File: src/rtl/goal_event_ctrl.sv
// goal_event_ctrl
// Owns the score and the goal banner enable. Once per frame the ball
// position is tested against both goal mouths; a hit credits the scorer,
// starts a blinking celebration, then either hands the ball back to the
// ball mover (reset handshake) or latches game-over at the winning score.
//
// state       | meaning
// ------------+------------------------------------------------------
// ST_PLAY     | normal play, goal detection on armed frames
// ST_CELEB    | goal celebration, banner blinks for SHOW_FRAMES frames
// ST_RESET_BA | ball_reset_req held high until ball mover acks
// ST_OVER     | a side reached WIN_SCORE, banner steady, scores frozen

module goal_event_ctrl #(
  parameter int LEFT_GOAL_X_MAX  = 8,
  parameter int RIGHT_GOAL_X_MIN = 616,
  parameter int GOAL_Y_MIN       = 190,
  parameter int GOAL_Y_MAX       = 290,
  parameter int BALL_SIZE        = 16,
  parameter int SHOW_FRAMES      = 120,
  parameter int BLINK_FRAMES     = 15,
  parameter int WIN_SCORE        = 5
) (
  input  logic        CLK,
  input  logic        RESETn,
  input  logic        startOfFrame_i,
  input  logic [10:0] ball_x_i,
  input  logic [10:0] ball_y_i,
  input  logic        game_active_i,
  input  logic        new_game_i,
  input  logic        ball_reset_ack_i,
  output logic        goal_ena_o,
  output logic        ball_reset_req_o,
  output logic [3:0]  score_left_o,
  output logic [3:0]  score_right_o,
  output logic        last_scorer_o,
  output logic        game_over_o
);

  localparam int FRAME_W = (SHOW_FRAMES > 1) ? $clog2(SHOW_FRAMES) : 1;
  localparam int BLINK_W = (BLINK_FRAMES > 1) ? $clog2(BLINK_FRAMES) : 1;

  localparam logic [1:0] ST_PLAY     = 2'd0;
  localparam logic [1:0] ST_CELEB    = 2'd1;
  localparam logic [1:0] ST_RESET_BA = 2'd2;
  localparam logic [1:0] ST_OVER     = 2'd3;

  localparam logic [FRAME_W-1:0] FRAME_LAST = FRAME_W'(SHOW_FRAMES - 1);
  localparam logic [BLINK_W-1:0] BLINK_LAST = BLINK_W'(BLINK_FRAMES - 1);
  localparam logic [3:0]         WIN_Q      = 4'(WIN_SCORE);

  logic [1:0]         state_q, state_d;
  logic [3:0]         score_left_q, score_left_d;
  logic [3:0]         score_right_q, score_right_d;
  logic               last_scorer_q, last_scorer_d;
  logic               arm_q, arm_d;
  logic [FRAME_W-1:0] frame_cnt_q, frame_cnt_d;
  logic [BLINK_W-1:0] blink_cnt_q, blink_cnt_d;
  logic               phase_q, phase_d;
  logic               goal_ena_q, goal_ena_d;
  logic               req_q, req_d;
  logic               game_over_q, game_over_d;

  logic        in_mouth_y;
  logic        hit_left;
  logic        hit_right;
  logic [11:0] ball_bottom;
  logic        win_reached;
  logic        detect_en;

  // Goal-mouth geometry; the bottom edge uses a 12-bit sum so a ball near
  // the top of the 11-bit range cannot wrap back into the mouth.
  always_comb begin
    ball_bottom = {1'b0, ball_y_i} + 12'(BALL_SIZE);
    in_mouth_y  = (ball_y_i >= 11'(GOAL_Y_MIN)) && (ball_bottom <= 12'(GOAL_Y_MAX));
    hit_left    = in_mouth_y && (ball_x_i <= 11'(LEFT_GOAL_X_MAX));
    hit_right   = in_mouth_y && (ball_x_i >= 11'(RIGHT_GOAL_X_MIN));
    detect_en   = startOfFrame_i && game_active_i && arm_q;
    win_reached = last_scorer_q ? (score_right_q == WIN_Q) : (score_left_q == WIN_Q);
  end

  // Next-state logic for the sequencing FSM, counters and score registers.
  always_comb begin
    state_d       = state_q;
    score_left_d  = score_left_q;
    score_right_d = score_right_q;
    last_scorer_d = last_scorer_q;
    arm_d         = arm_q;
    frame_cnt_d   = frame_cnt_q;
    blink_cnt_d   = blink_cnt_q;
    phase_d       = phase_q;
    goal_ena_d    = goal_ena_q;
    req_d         = req_q;
    game_over_d   = game_over_q;

    if (new_game_i) begin
      state_d       = ST_PLAY;
      score_left_d  = 4'd0;
      score_right_d = 4'd0;
      game_over_d   = 1'b0;
      goal_ena_d    = 1'b0;
      req_d         = 1'b0;
      arm_d         = 1'b0;
    end else begin
      case (state_q)
        ST_PLAY: begin
          goal_ena_d = 1'b0;
          req_d      = 1'b0;
          if (startOfFrame_i && !arm_q) begin
            // first frame after re-entry only re-arms; the ball may not
            // have moved yet
            arm_d = 1'b1;
          end else if (detect_en && (hit_left || hit_right)) begin
            // left mouth takes precedence if both ever match
            if (hit_left) begin
              if (score_right_q < WIN_Q) score_right_d = score_right_q + 4'd1;
              last_scorer_d = 1'b1;
            end else begin
              if (score_left_q < WIN_Q) score_left_d = score_left_q + 4'd1;
              last_scorer_d = 1'b0;
            end
            state_d     = ST_CELEB;
            frame_cnt_d = '0;
            blink_cnt_d = '0;
            phase_d     = 1'b1;
            goal_ena_d  = 1'b1;
          end
        end

        ST_CELEB: begin
          if (startOfFrame_i) begin
            if (frame_cnt_q == FRAME_LAST) begin
              if (win_reached) begin
                state_d     = ST_OVER;
                goal_ena_d  = 1'b1;
                game_over_d = 1'b1;
              end else begin
                state_d    = ST_RESET_BA;
                goal_ena_d = 1'b0;
                req_d      = 1'b1;
              end
            end else begin
              frame_cnt_d = frame_cnt_q + 1'b1;
              if (blink_cnt_q == BLINK_LAST) begin
                blink_cnt_d = '0;
                phase_d     = ~phase_q;
                goal_ena_d  = ~phase_q;
              end else begin
                blink_cnt_d = blink_cnt_q + 1'b1;
              end
            end
          end
        end

        ST_RESET_BA: begin
          goal_ena_d = 1'b0;
          if (ball_reset_ack_i) begin
            req_d   = 1'b0;
            arm_d   = 1'b0;
            state_d = ST_PLAY;
          end
        end

        default: begin
          goal_ena_d  = 1'b1;
          game_over_d = 1'b1;
        end
      endcase
    end
  end

  // State registers with asynchronous active-low reset.
  always_ff @(posedge CLK or negedge RESETn) begin
    if (!RESETn) begin
      state_q       <= ST_PLAY;
      score_left_q  <= 4'd0;
      score_right_q <= 4'd0;
      last_scorer_q <= 1'b0;
      arm_q         <= 1'b1;
      frame_cnt_q   <= '0;
      blink_cnt_q   <= '0;
      phase_q       <= 1'b0;
      goal_ena_q    <= 1'b0;
      req_q         <= 1'b0;
      game_over_q   <= 1'b0;
    end else begin
      state_q       <= state_d;
      score_left_q  <= score_left_d;
      score_right_q <= score_right_d;
      last_scorer_q <= last_scorer_d;
      arm_q         <= arm_d;
      frame_cnt_q   <= frame_cnt_d;
      blink_cnt_q   <= blink_cnt_d;
      phase_q       <= phase_d;
      goal_ena_q    <= goal_ena_d;
      req_q         <= req_d;
      game_over_q   <= game_over_d;
    end
  end

  // All outputs come straight from registers.
  always_comb begin
    goal_ena_o       = goal_ena_q;
    ball_reset_req_o = req_q;
    score_left_o     = score_left_q;
    score_right_o    = score_right_q;
    last_scorer_o    = last_scorer_q;
    game_over_o      = game_over_q;
  end

endmodule
File: config.mk
export PLATFORM = ihp-sg13g2
export DESIGN_NAME = goal_event_ctrl
export DESIGN_NICKNAME = d
export VERILOG_FILES = /design/src/rtl/goal_event_ctrl.sv
export SDC_FILE = /design/constraint.sdc
export NUM_CORES = 1
export LEC_CHECK = 0
export ABC_AREA = 0
export BUFFER_PORTS_ARGS = -buffer_cell sg13g2_buf_4
export CAP_MARGIN = 20
export CORE_MARGIN = 20
export CORE_UTILIZATION = 35
export CTS_CLUSTER_DIAMETER = 60
export DETAILED_ROUTE_END_ITERATION = 7
export GPL_TIMING_DRIVEN = 0
export PLACE_DENSITY = 0.6
export SKIP_LAST_GASP = 1
export SLEW_MARGIN = 25
export SYNTH_ARGS = -nofsm -noshare
export SYNTH_HDL_FRONTEND = slang
export SYNTH_SLANG_ARGS = --single-unit
export TNS_END_PERCENT = 100
File: constraint.sdc
create_clock -name CLK -period 1.4 [get_ports CLK]
set_input_delay 0.14 -clock CLK [delete_from_list [all_inputs] [get_ports CLK]]
set_output_delay 0.14 -clock CLK [all_outputs]
set_load 0.01 [all_outputs]
=== Yosys cells after proc, flatten, opt, wreduce, memory -nomap -nowiden ===
Index checks and enable logic that the tools add are counted.

* Register bits: 27
* Input bits: 28
* Output and inout bits: 12
* Logic and storage cells: 137

* Add/subtract/negate cells: 5
* Magnitude comparators: 6
* Equal/unequal tests: 23
* Muxes and demuxes: 60
* Bitwise gates (word level): 3
* Reduce and logical (&&, ||, !) cells: 29

{| class="wikitable"
|+ Operator list
! cell !! number
|-
| 4-bit two-way mux || 17
|-
| 7-bit two-way mux || 4
|-
| 1-bit two-way mux || 25
|-
| 3-bit != test, second input constant || 8
|-
| 5-bit AND reduction || 3
|-
| 2-bit != test, second input constant || 7
|-
| 7-bit one-hot mux with 2 select lines || 1
|-
| 11-bit by 5-bit adder with 12-bit output, second input constant || 1
|-
| 4-bit by 1-bit adder with 4-bit output, second input constant || 3
|-
| 12-bit by 9-bit less-or-equal comparator with 1-bit output, second input constant || 1
|-
| 2-bit two-way mux || 6
|-
| 6-bit AND reduction || 2
|-
| 2-bit nonzero test || 6
|-
| 11-bit by 10-bit greater-or-equal comparator with 1-bit output, second input constant || 1
|-
| 11-bit by 8-bit greater-or-equal comparator with 1-bit output, second input constant || 1
|-
| 11-bit by 4-bit less-or-equal comparator with 1-bit output, second input constant || 1
|-
| 4-bit by 3-bit == test with 1-bit output, second input constant || 2
|-
| 4-bit by 3-bit less-than comparator with 1-bit output, second input constant || 2
|-
| 4-bit one-hot mux with 2 select lines || 1
|-
| 4-bit AND reduction || 2
|-
| 7-bit by 1-bit adder with 7-bit output, second input constant || 1
|-
| 7-bit == test, second input constant || 1
|-
| 1-bit logical AND || 7
|-
| 7-bit AND reduction || 1
|-
| 17 further kinds || 22
|}

=== Depth between registers and ports, before layout ===
* Depth after elaboration: 10
* Gate-level depth with buffers: 7

=== Worst setup path before layout ===
OpenSTA, ideal clock, no wires.

* Path type: input -> register
* Start point: input port ball_y_i[3]
* End point: register score_left_q[1], in the netlist score_left_o[1]
* Setup time: 0.122 ns
* Arrival: 1.096 ns
* Data required time: 1.278 ns
* Path slack: 0.182 ns
* Stages: 6
* Path buffers: 0
* Cells stage by stage: and3_1 and4_1 a221oi_1 nor4_2 and3_1 mux2_1

* Word-level cells in the longest chain between the ends: 8
* Elaborated cells between the ends (all ways): 11
* Those cells by class: add/sub (1); order compare (2); eq/ne (1); reduce/logical (7)

{| class="wikitable"
|+ RTL lines
! what !! RTL line !! RTL
|-
| start, declared || 28 || <nowiki>input logic [10:0] ball_y_i,</nowiki>
|-
| 11-bit by 5-bit adder with 12-bit output || 74 || <nowiki>ball_bottom = {1'b0, ball_y_i} + 12'(BALL_SIZE);</nowiki>
|-
| 12-bit by 9-bit less-or-equal comparator with 1-bit output || 75 || <nowiki>in_mouth_y = (ball_y_i >= 11'(GOAL_Y_MIN)) && (ball_bottom <= 12'(GOAL_Y_MAX));</nowiki>
|-
| 1-bit logical AND (*) || 75 ||
|-
| 1-bit logical AND (on tied branches) || 76, 77 ||
|-
| 1-bit logical OR || 113 || <nowiki>end else if (detect_en && (hit_left || hit_right)) begin</nowiki>
|-
| 1-bit logical AND || 113 ||
|-
| 2-bit nonzero test (no line) || - ||
|-
| 5-bit AND reduction (no line) (*) || - ||
|-
| end signal, assigned || 188 || <nowiki>score_left_q <= score_left_d;</nowiki>
|-
| end, declared || 53 || <nowiki>logic [3:0] score_left_q, score_left_d;</nowiki>
|}

Mark *: on every way between the ends. The rest lies on a longest branch, timed or not.
A chain may end at the register's enable or synchronous reset.

=== Worst setup path in the final report ===
* Start point: register state_q[0]
* End point: register score_left_q[1], in the netlist score_left_o[1]

* Word-level cells in the longest chain between the ends: 3

{| class="wikitable"
|+ RTL lines
! what !! RTL line !! RTL
|-
| start, declared || 52 || <nowiki>logic [1:0] state_q, state_d;</nowiki>
|-
| start signal, assigned || 187 || <nowiki>state_q <= state_d;</nowiki>
|-
| 2-bit logical NOT || 105 || <nowiki>case (state_q)</nowiki>
|-
| 2-bit nonzero test (no line) || - ||
|-
| 5-bit AND reduction (no line) || - ||
|}

No other way between the ends.

==> impl_summary.md <==
Status
The run finished with clean final reports.

Critical path
Of all nets on the critical path, the largest fanout is 8. Counting cells, the worst reg-to-reg path comes to 8. The signal on the critical path passes through buf_1, buf_2, inv_1, nand2_1, nor2_1, and2_1, and3_1, mux2_1.

The cell family contributing the most delay on the critical path is simple AND/OR/NAND/NOR gates. The number of buffers and inverters on the critical path is 3. The slowest cell on the critical path is nand2_1. For the worst setup path, the data required time is 1480 ps. The worst setup path is of the flip-flop to flip-flop kind. In this run the number of cells on the critical path is 8. The peak per-stage delay on the critical path is 180 ps. The worst setup path is captured at a flip-flop.

The arrival time of the worst setup path is 1430 ps. The critical path startpoint category is a flip-flop.

Final layout
The final core area utilization is 0.4629. In the final layout, the share of cells above drive strength 1 is 0.2109. The repair_antennas step left the layout with diodes totalling 0. After the last flow step, the layout net total stands at 285.

Compared with the post-synthesis result, the final layout area differs by 23.65%. After the flow finishes, the layout carries non-filler instances totaling 256. The post-route cell area is 3709 um2.

Logic synthesis
The number of warnings reported in the yosys synthesis log is 1. For this run, the register share of the synthesized area comes to 0.4410. The number of nets in the synthesized netlist is 232.

Synthesis inferred 27 register bits. The share of synthesized area in the top cell type comes to 0.4410. The dominant register cell in the synthesized netlist is dfrbpq_1. dfrbpq_1 takes more of the synthesized area than any other cell.

Synthesis handed over a netlist of 204 instances. The mean area per synthesized cell is 14.70 um2. The cell area after synthesis is 2999 um2.

Sorting the synthesized cells by area gives the leading types as dfrbpq_1 (44%), a21oi_1 (6.7%), o21ai_1 (5.4%). The number of different library cells used by synthesis comes to 26.

Placement
The wire-length estimate of the detail-placed layout is 5044 um. Routability-driven placement finished with a final weighted congestion of 0.4949. In this run the tool buffered the top-level ports with 38 buffer cells. The count of placed standard cells including taps is 249. The instance area at placement is 3602 um2.

Die
During tapcell insertion the tool placed 0 well taps. The chip width is 132.6 um. The die footprint is 17570 um2. The row count is 23. During I/O placement, the number of pins put on the boundary was 40. The die span in y is 132.6 um. The placeable core area is 8012 um2. The initial utilization of the core area, before any placement, comes to 0.3743.

Clock network
The number of clock buffers added by TritonCTS is 5. The cell chosen for the clock root is buf_4. Clock latency on the worst-skew pair, taken at its later pin, is 190 ps. TritonCTS built the clock tree.

The clock-pin slew of the registers on the worst-case setup and hold paths is 50 ps. For this design, the CTS-stage hold fixing added 0 buffers. The H-tree was split into 2 levels. The number of sinks driven by the clock tree is 27. The deepest clock path buffer count is 2.

STA
Dividing the final minimum period by the clock period gives 0.9657. The max-fanout violation count was 0. The slew at the pin closest to its max-slew limit is 248.1 ps.

Setup repair after global routing could not meet its margin everywhere. Setup violations remaining at the end of the flow were counted as 0. The summed negative setup slack over all endpoints is 0 ps. For this run, the top clock speed supported by timing is 739.6 MHz. For the final database, setup skew stands at 4.442 ps.

The number of max-slew violations in the final report is 0. The post-route minimum period is 1352 ps. The count of endpoints failing hold in the final timing report is 0. The worst pin sits at a relative slew slack of 0.9010.

Power and ir drop
The design draws 0.001615 W. The total power density per cell area is 435.5 nW/um2. The static power due to leakage is 289.2 nW. The worst-case vdd ir drop is 4.525 mV.

Drt
Dividing the detail-routed wire length by the instance count gives 24.96 um. After the first detailed-routing iteration, the DRC count stood at 84. The wire length on Metal2 is 3714 um. Dividing the detail-routed via count by the number of cells gives 6.164. Wire segments on Metal3 add up to 2602 um in the final route. The first TritonRoute pass finished after 4 iterations.

The final antenna-violating net count is 0. The post-route DRC violation count is 0. The detailed-route wire length is 6389 um. The wire length on Metal4 is 72 um. The total via count in the routed design is 1578.

The uppermost metal layer occupied by signal nets is Metal4.

Global routing
The first global-routing pass estimated 10150 um of wire. The initial antenna violation count came to 0. Across every metal layer, demand over resource in global routing totals 0.05111.

The total overflow left after global routing is 0. The number of global-route vias before repair is 1614. The maximum number of pins on one net before global-route repair is 9.

Flow run
The number of max-capacitance violations reported is 0.

Hold path
Counting instances, the worst hold path has a depth of 4. In this run the worst hold path is classified as primary input to flip-flop.
logic make-up (layout without fill, tap and decap cells):
| group | count (synthesis) | in the layout | synth area share |
|---|---|---|---|
| buf+inv | 25 | 77 | 0.04840 |
| flops | 27 | 27 | 0.4410 |
| compound gates | 52 | 52 | 0.1736 |
| simple gates | 93 | 93 | 0.2946 |
| mux | 7 | 7 | 0.04235 |
cells in the final DEF, fill, tap and decap left out, drive strengths merged, types with 6 or more instances in the layout:
master / instances
and2: 7
nor2b: 9
o21ai: 18
nor2: 21
inv: 21
nor3: 6
buf: 56
nand3: 11
nor4: 6
mux2: 7
nand2: 9
a21oi: 24
dfrbpq: 27
tightest hold or removal path, delay by kind of cell:
family / cells / cell delay (ps)
AO/OA/AOI/OAI: 1 / 50
buffers and inverters: 1 / 70
AND/OR/NAND/NOR: 2 / 70
cells in the mapped netlist, types with 4 or more instances:
cell type  count
a21oi_1       22
a221oi_1       4
and2_1         7
and3_1         4
and4_1         4
buf_1          5
dfrbpq_1      27
inv_1         20
mux2_1         7
nand2_1        9
nand3_1       11
nand4_1        5
nor2_1        21
nor2b_1        8
nor3_1         6
nor4_1         4
o21ai_1       18
or2_1          5
worst paths after layout:
| path | startpoint | to | slack [ps] |
|---|---|---|---|
| worst max-delay path | state_q[0] | score_left_o[1] | 50 |
| worst min-delay path | ball_reset_ack_i | state_q[1] | 170 |
| worst max register to register | state_q[0] | score_left_o[1] | 50 |
| worst min register to register | game_over_o | game_over_o | 300 |
| max in group asynchronous | RESETn | score_left_o[0] | 700 |
| min in group asynchronous | RESETn | goal_ena_o | 280 |
layout make-up:
type / instances / area, um2
Multi-Input combinational cell: 152 / 1550
Inverter: 20 / 108.9
Timing Repair Buffer: 46 / 613.3
Clock buffer: 5 / 72.58
Sequential cell: 27 / 1323
Buffer: 5 / 36.29
Fill cell: 483 / 4304
Clock inverter: 1 / 5.443
where the power goes:
part / internal (W) / switching, W
sequential: 0.00110 / 0.0000420
clock: 0.000134 / 0.000161
combinational: 0.0000914 / 0.0000821
per-stage QoR:
| step | worst slack, ps | hold WS [ps] |
|---|---|---|
| 5_1_grt | -8.068 | 175.2 |
| 3_5_place_dp | -125.5 | 288.2 |
| 3_3_place_gp | -139.1 | 281.8 |
| 6_report | 48.00 | 174.8 |
| 2_1_floorplan | 182.0 | 237.0 |
| 4_1_cts | 0.7123 | 169.9 |
metal layers:
| layer | global-route usage | up-vias |
|---|---|---|
| Metal5 | 0 | - |
| Metal2 | 0.1372 | 713 |
| Metal3 | 0.07520 | 15 |
| Metal4 | 0 | 0 |
| Metal1 | - | 850 |
sequential cells by signal (all words and copies together) (netlist names):
signal and count:
game_over_o 1, arm_q 1, score_right_o 4, goal_ena_o 1, blink_cnt_q 4, score_left_o 4, phase_q 1, frame_cnt_q 7
last_scorer_o 1, state_q 2, ball_reset_req_o 1
timing repair:
action / in CTS / in global routing
setup endpoints to repair: 4 / 14
setup buffers: 0 / 1
gates cloned: 0 / 0
pin swaps: 0 / 1
gates resized for setup: 2 / 3
(Power assumes the default switching activity.)
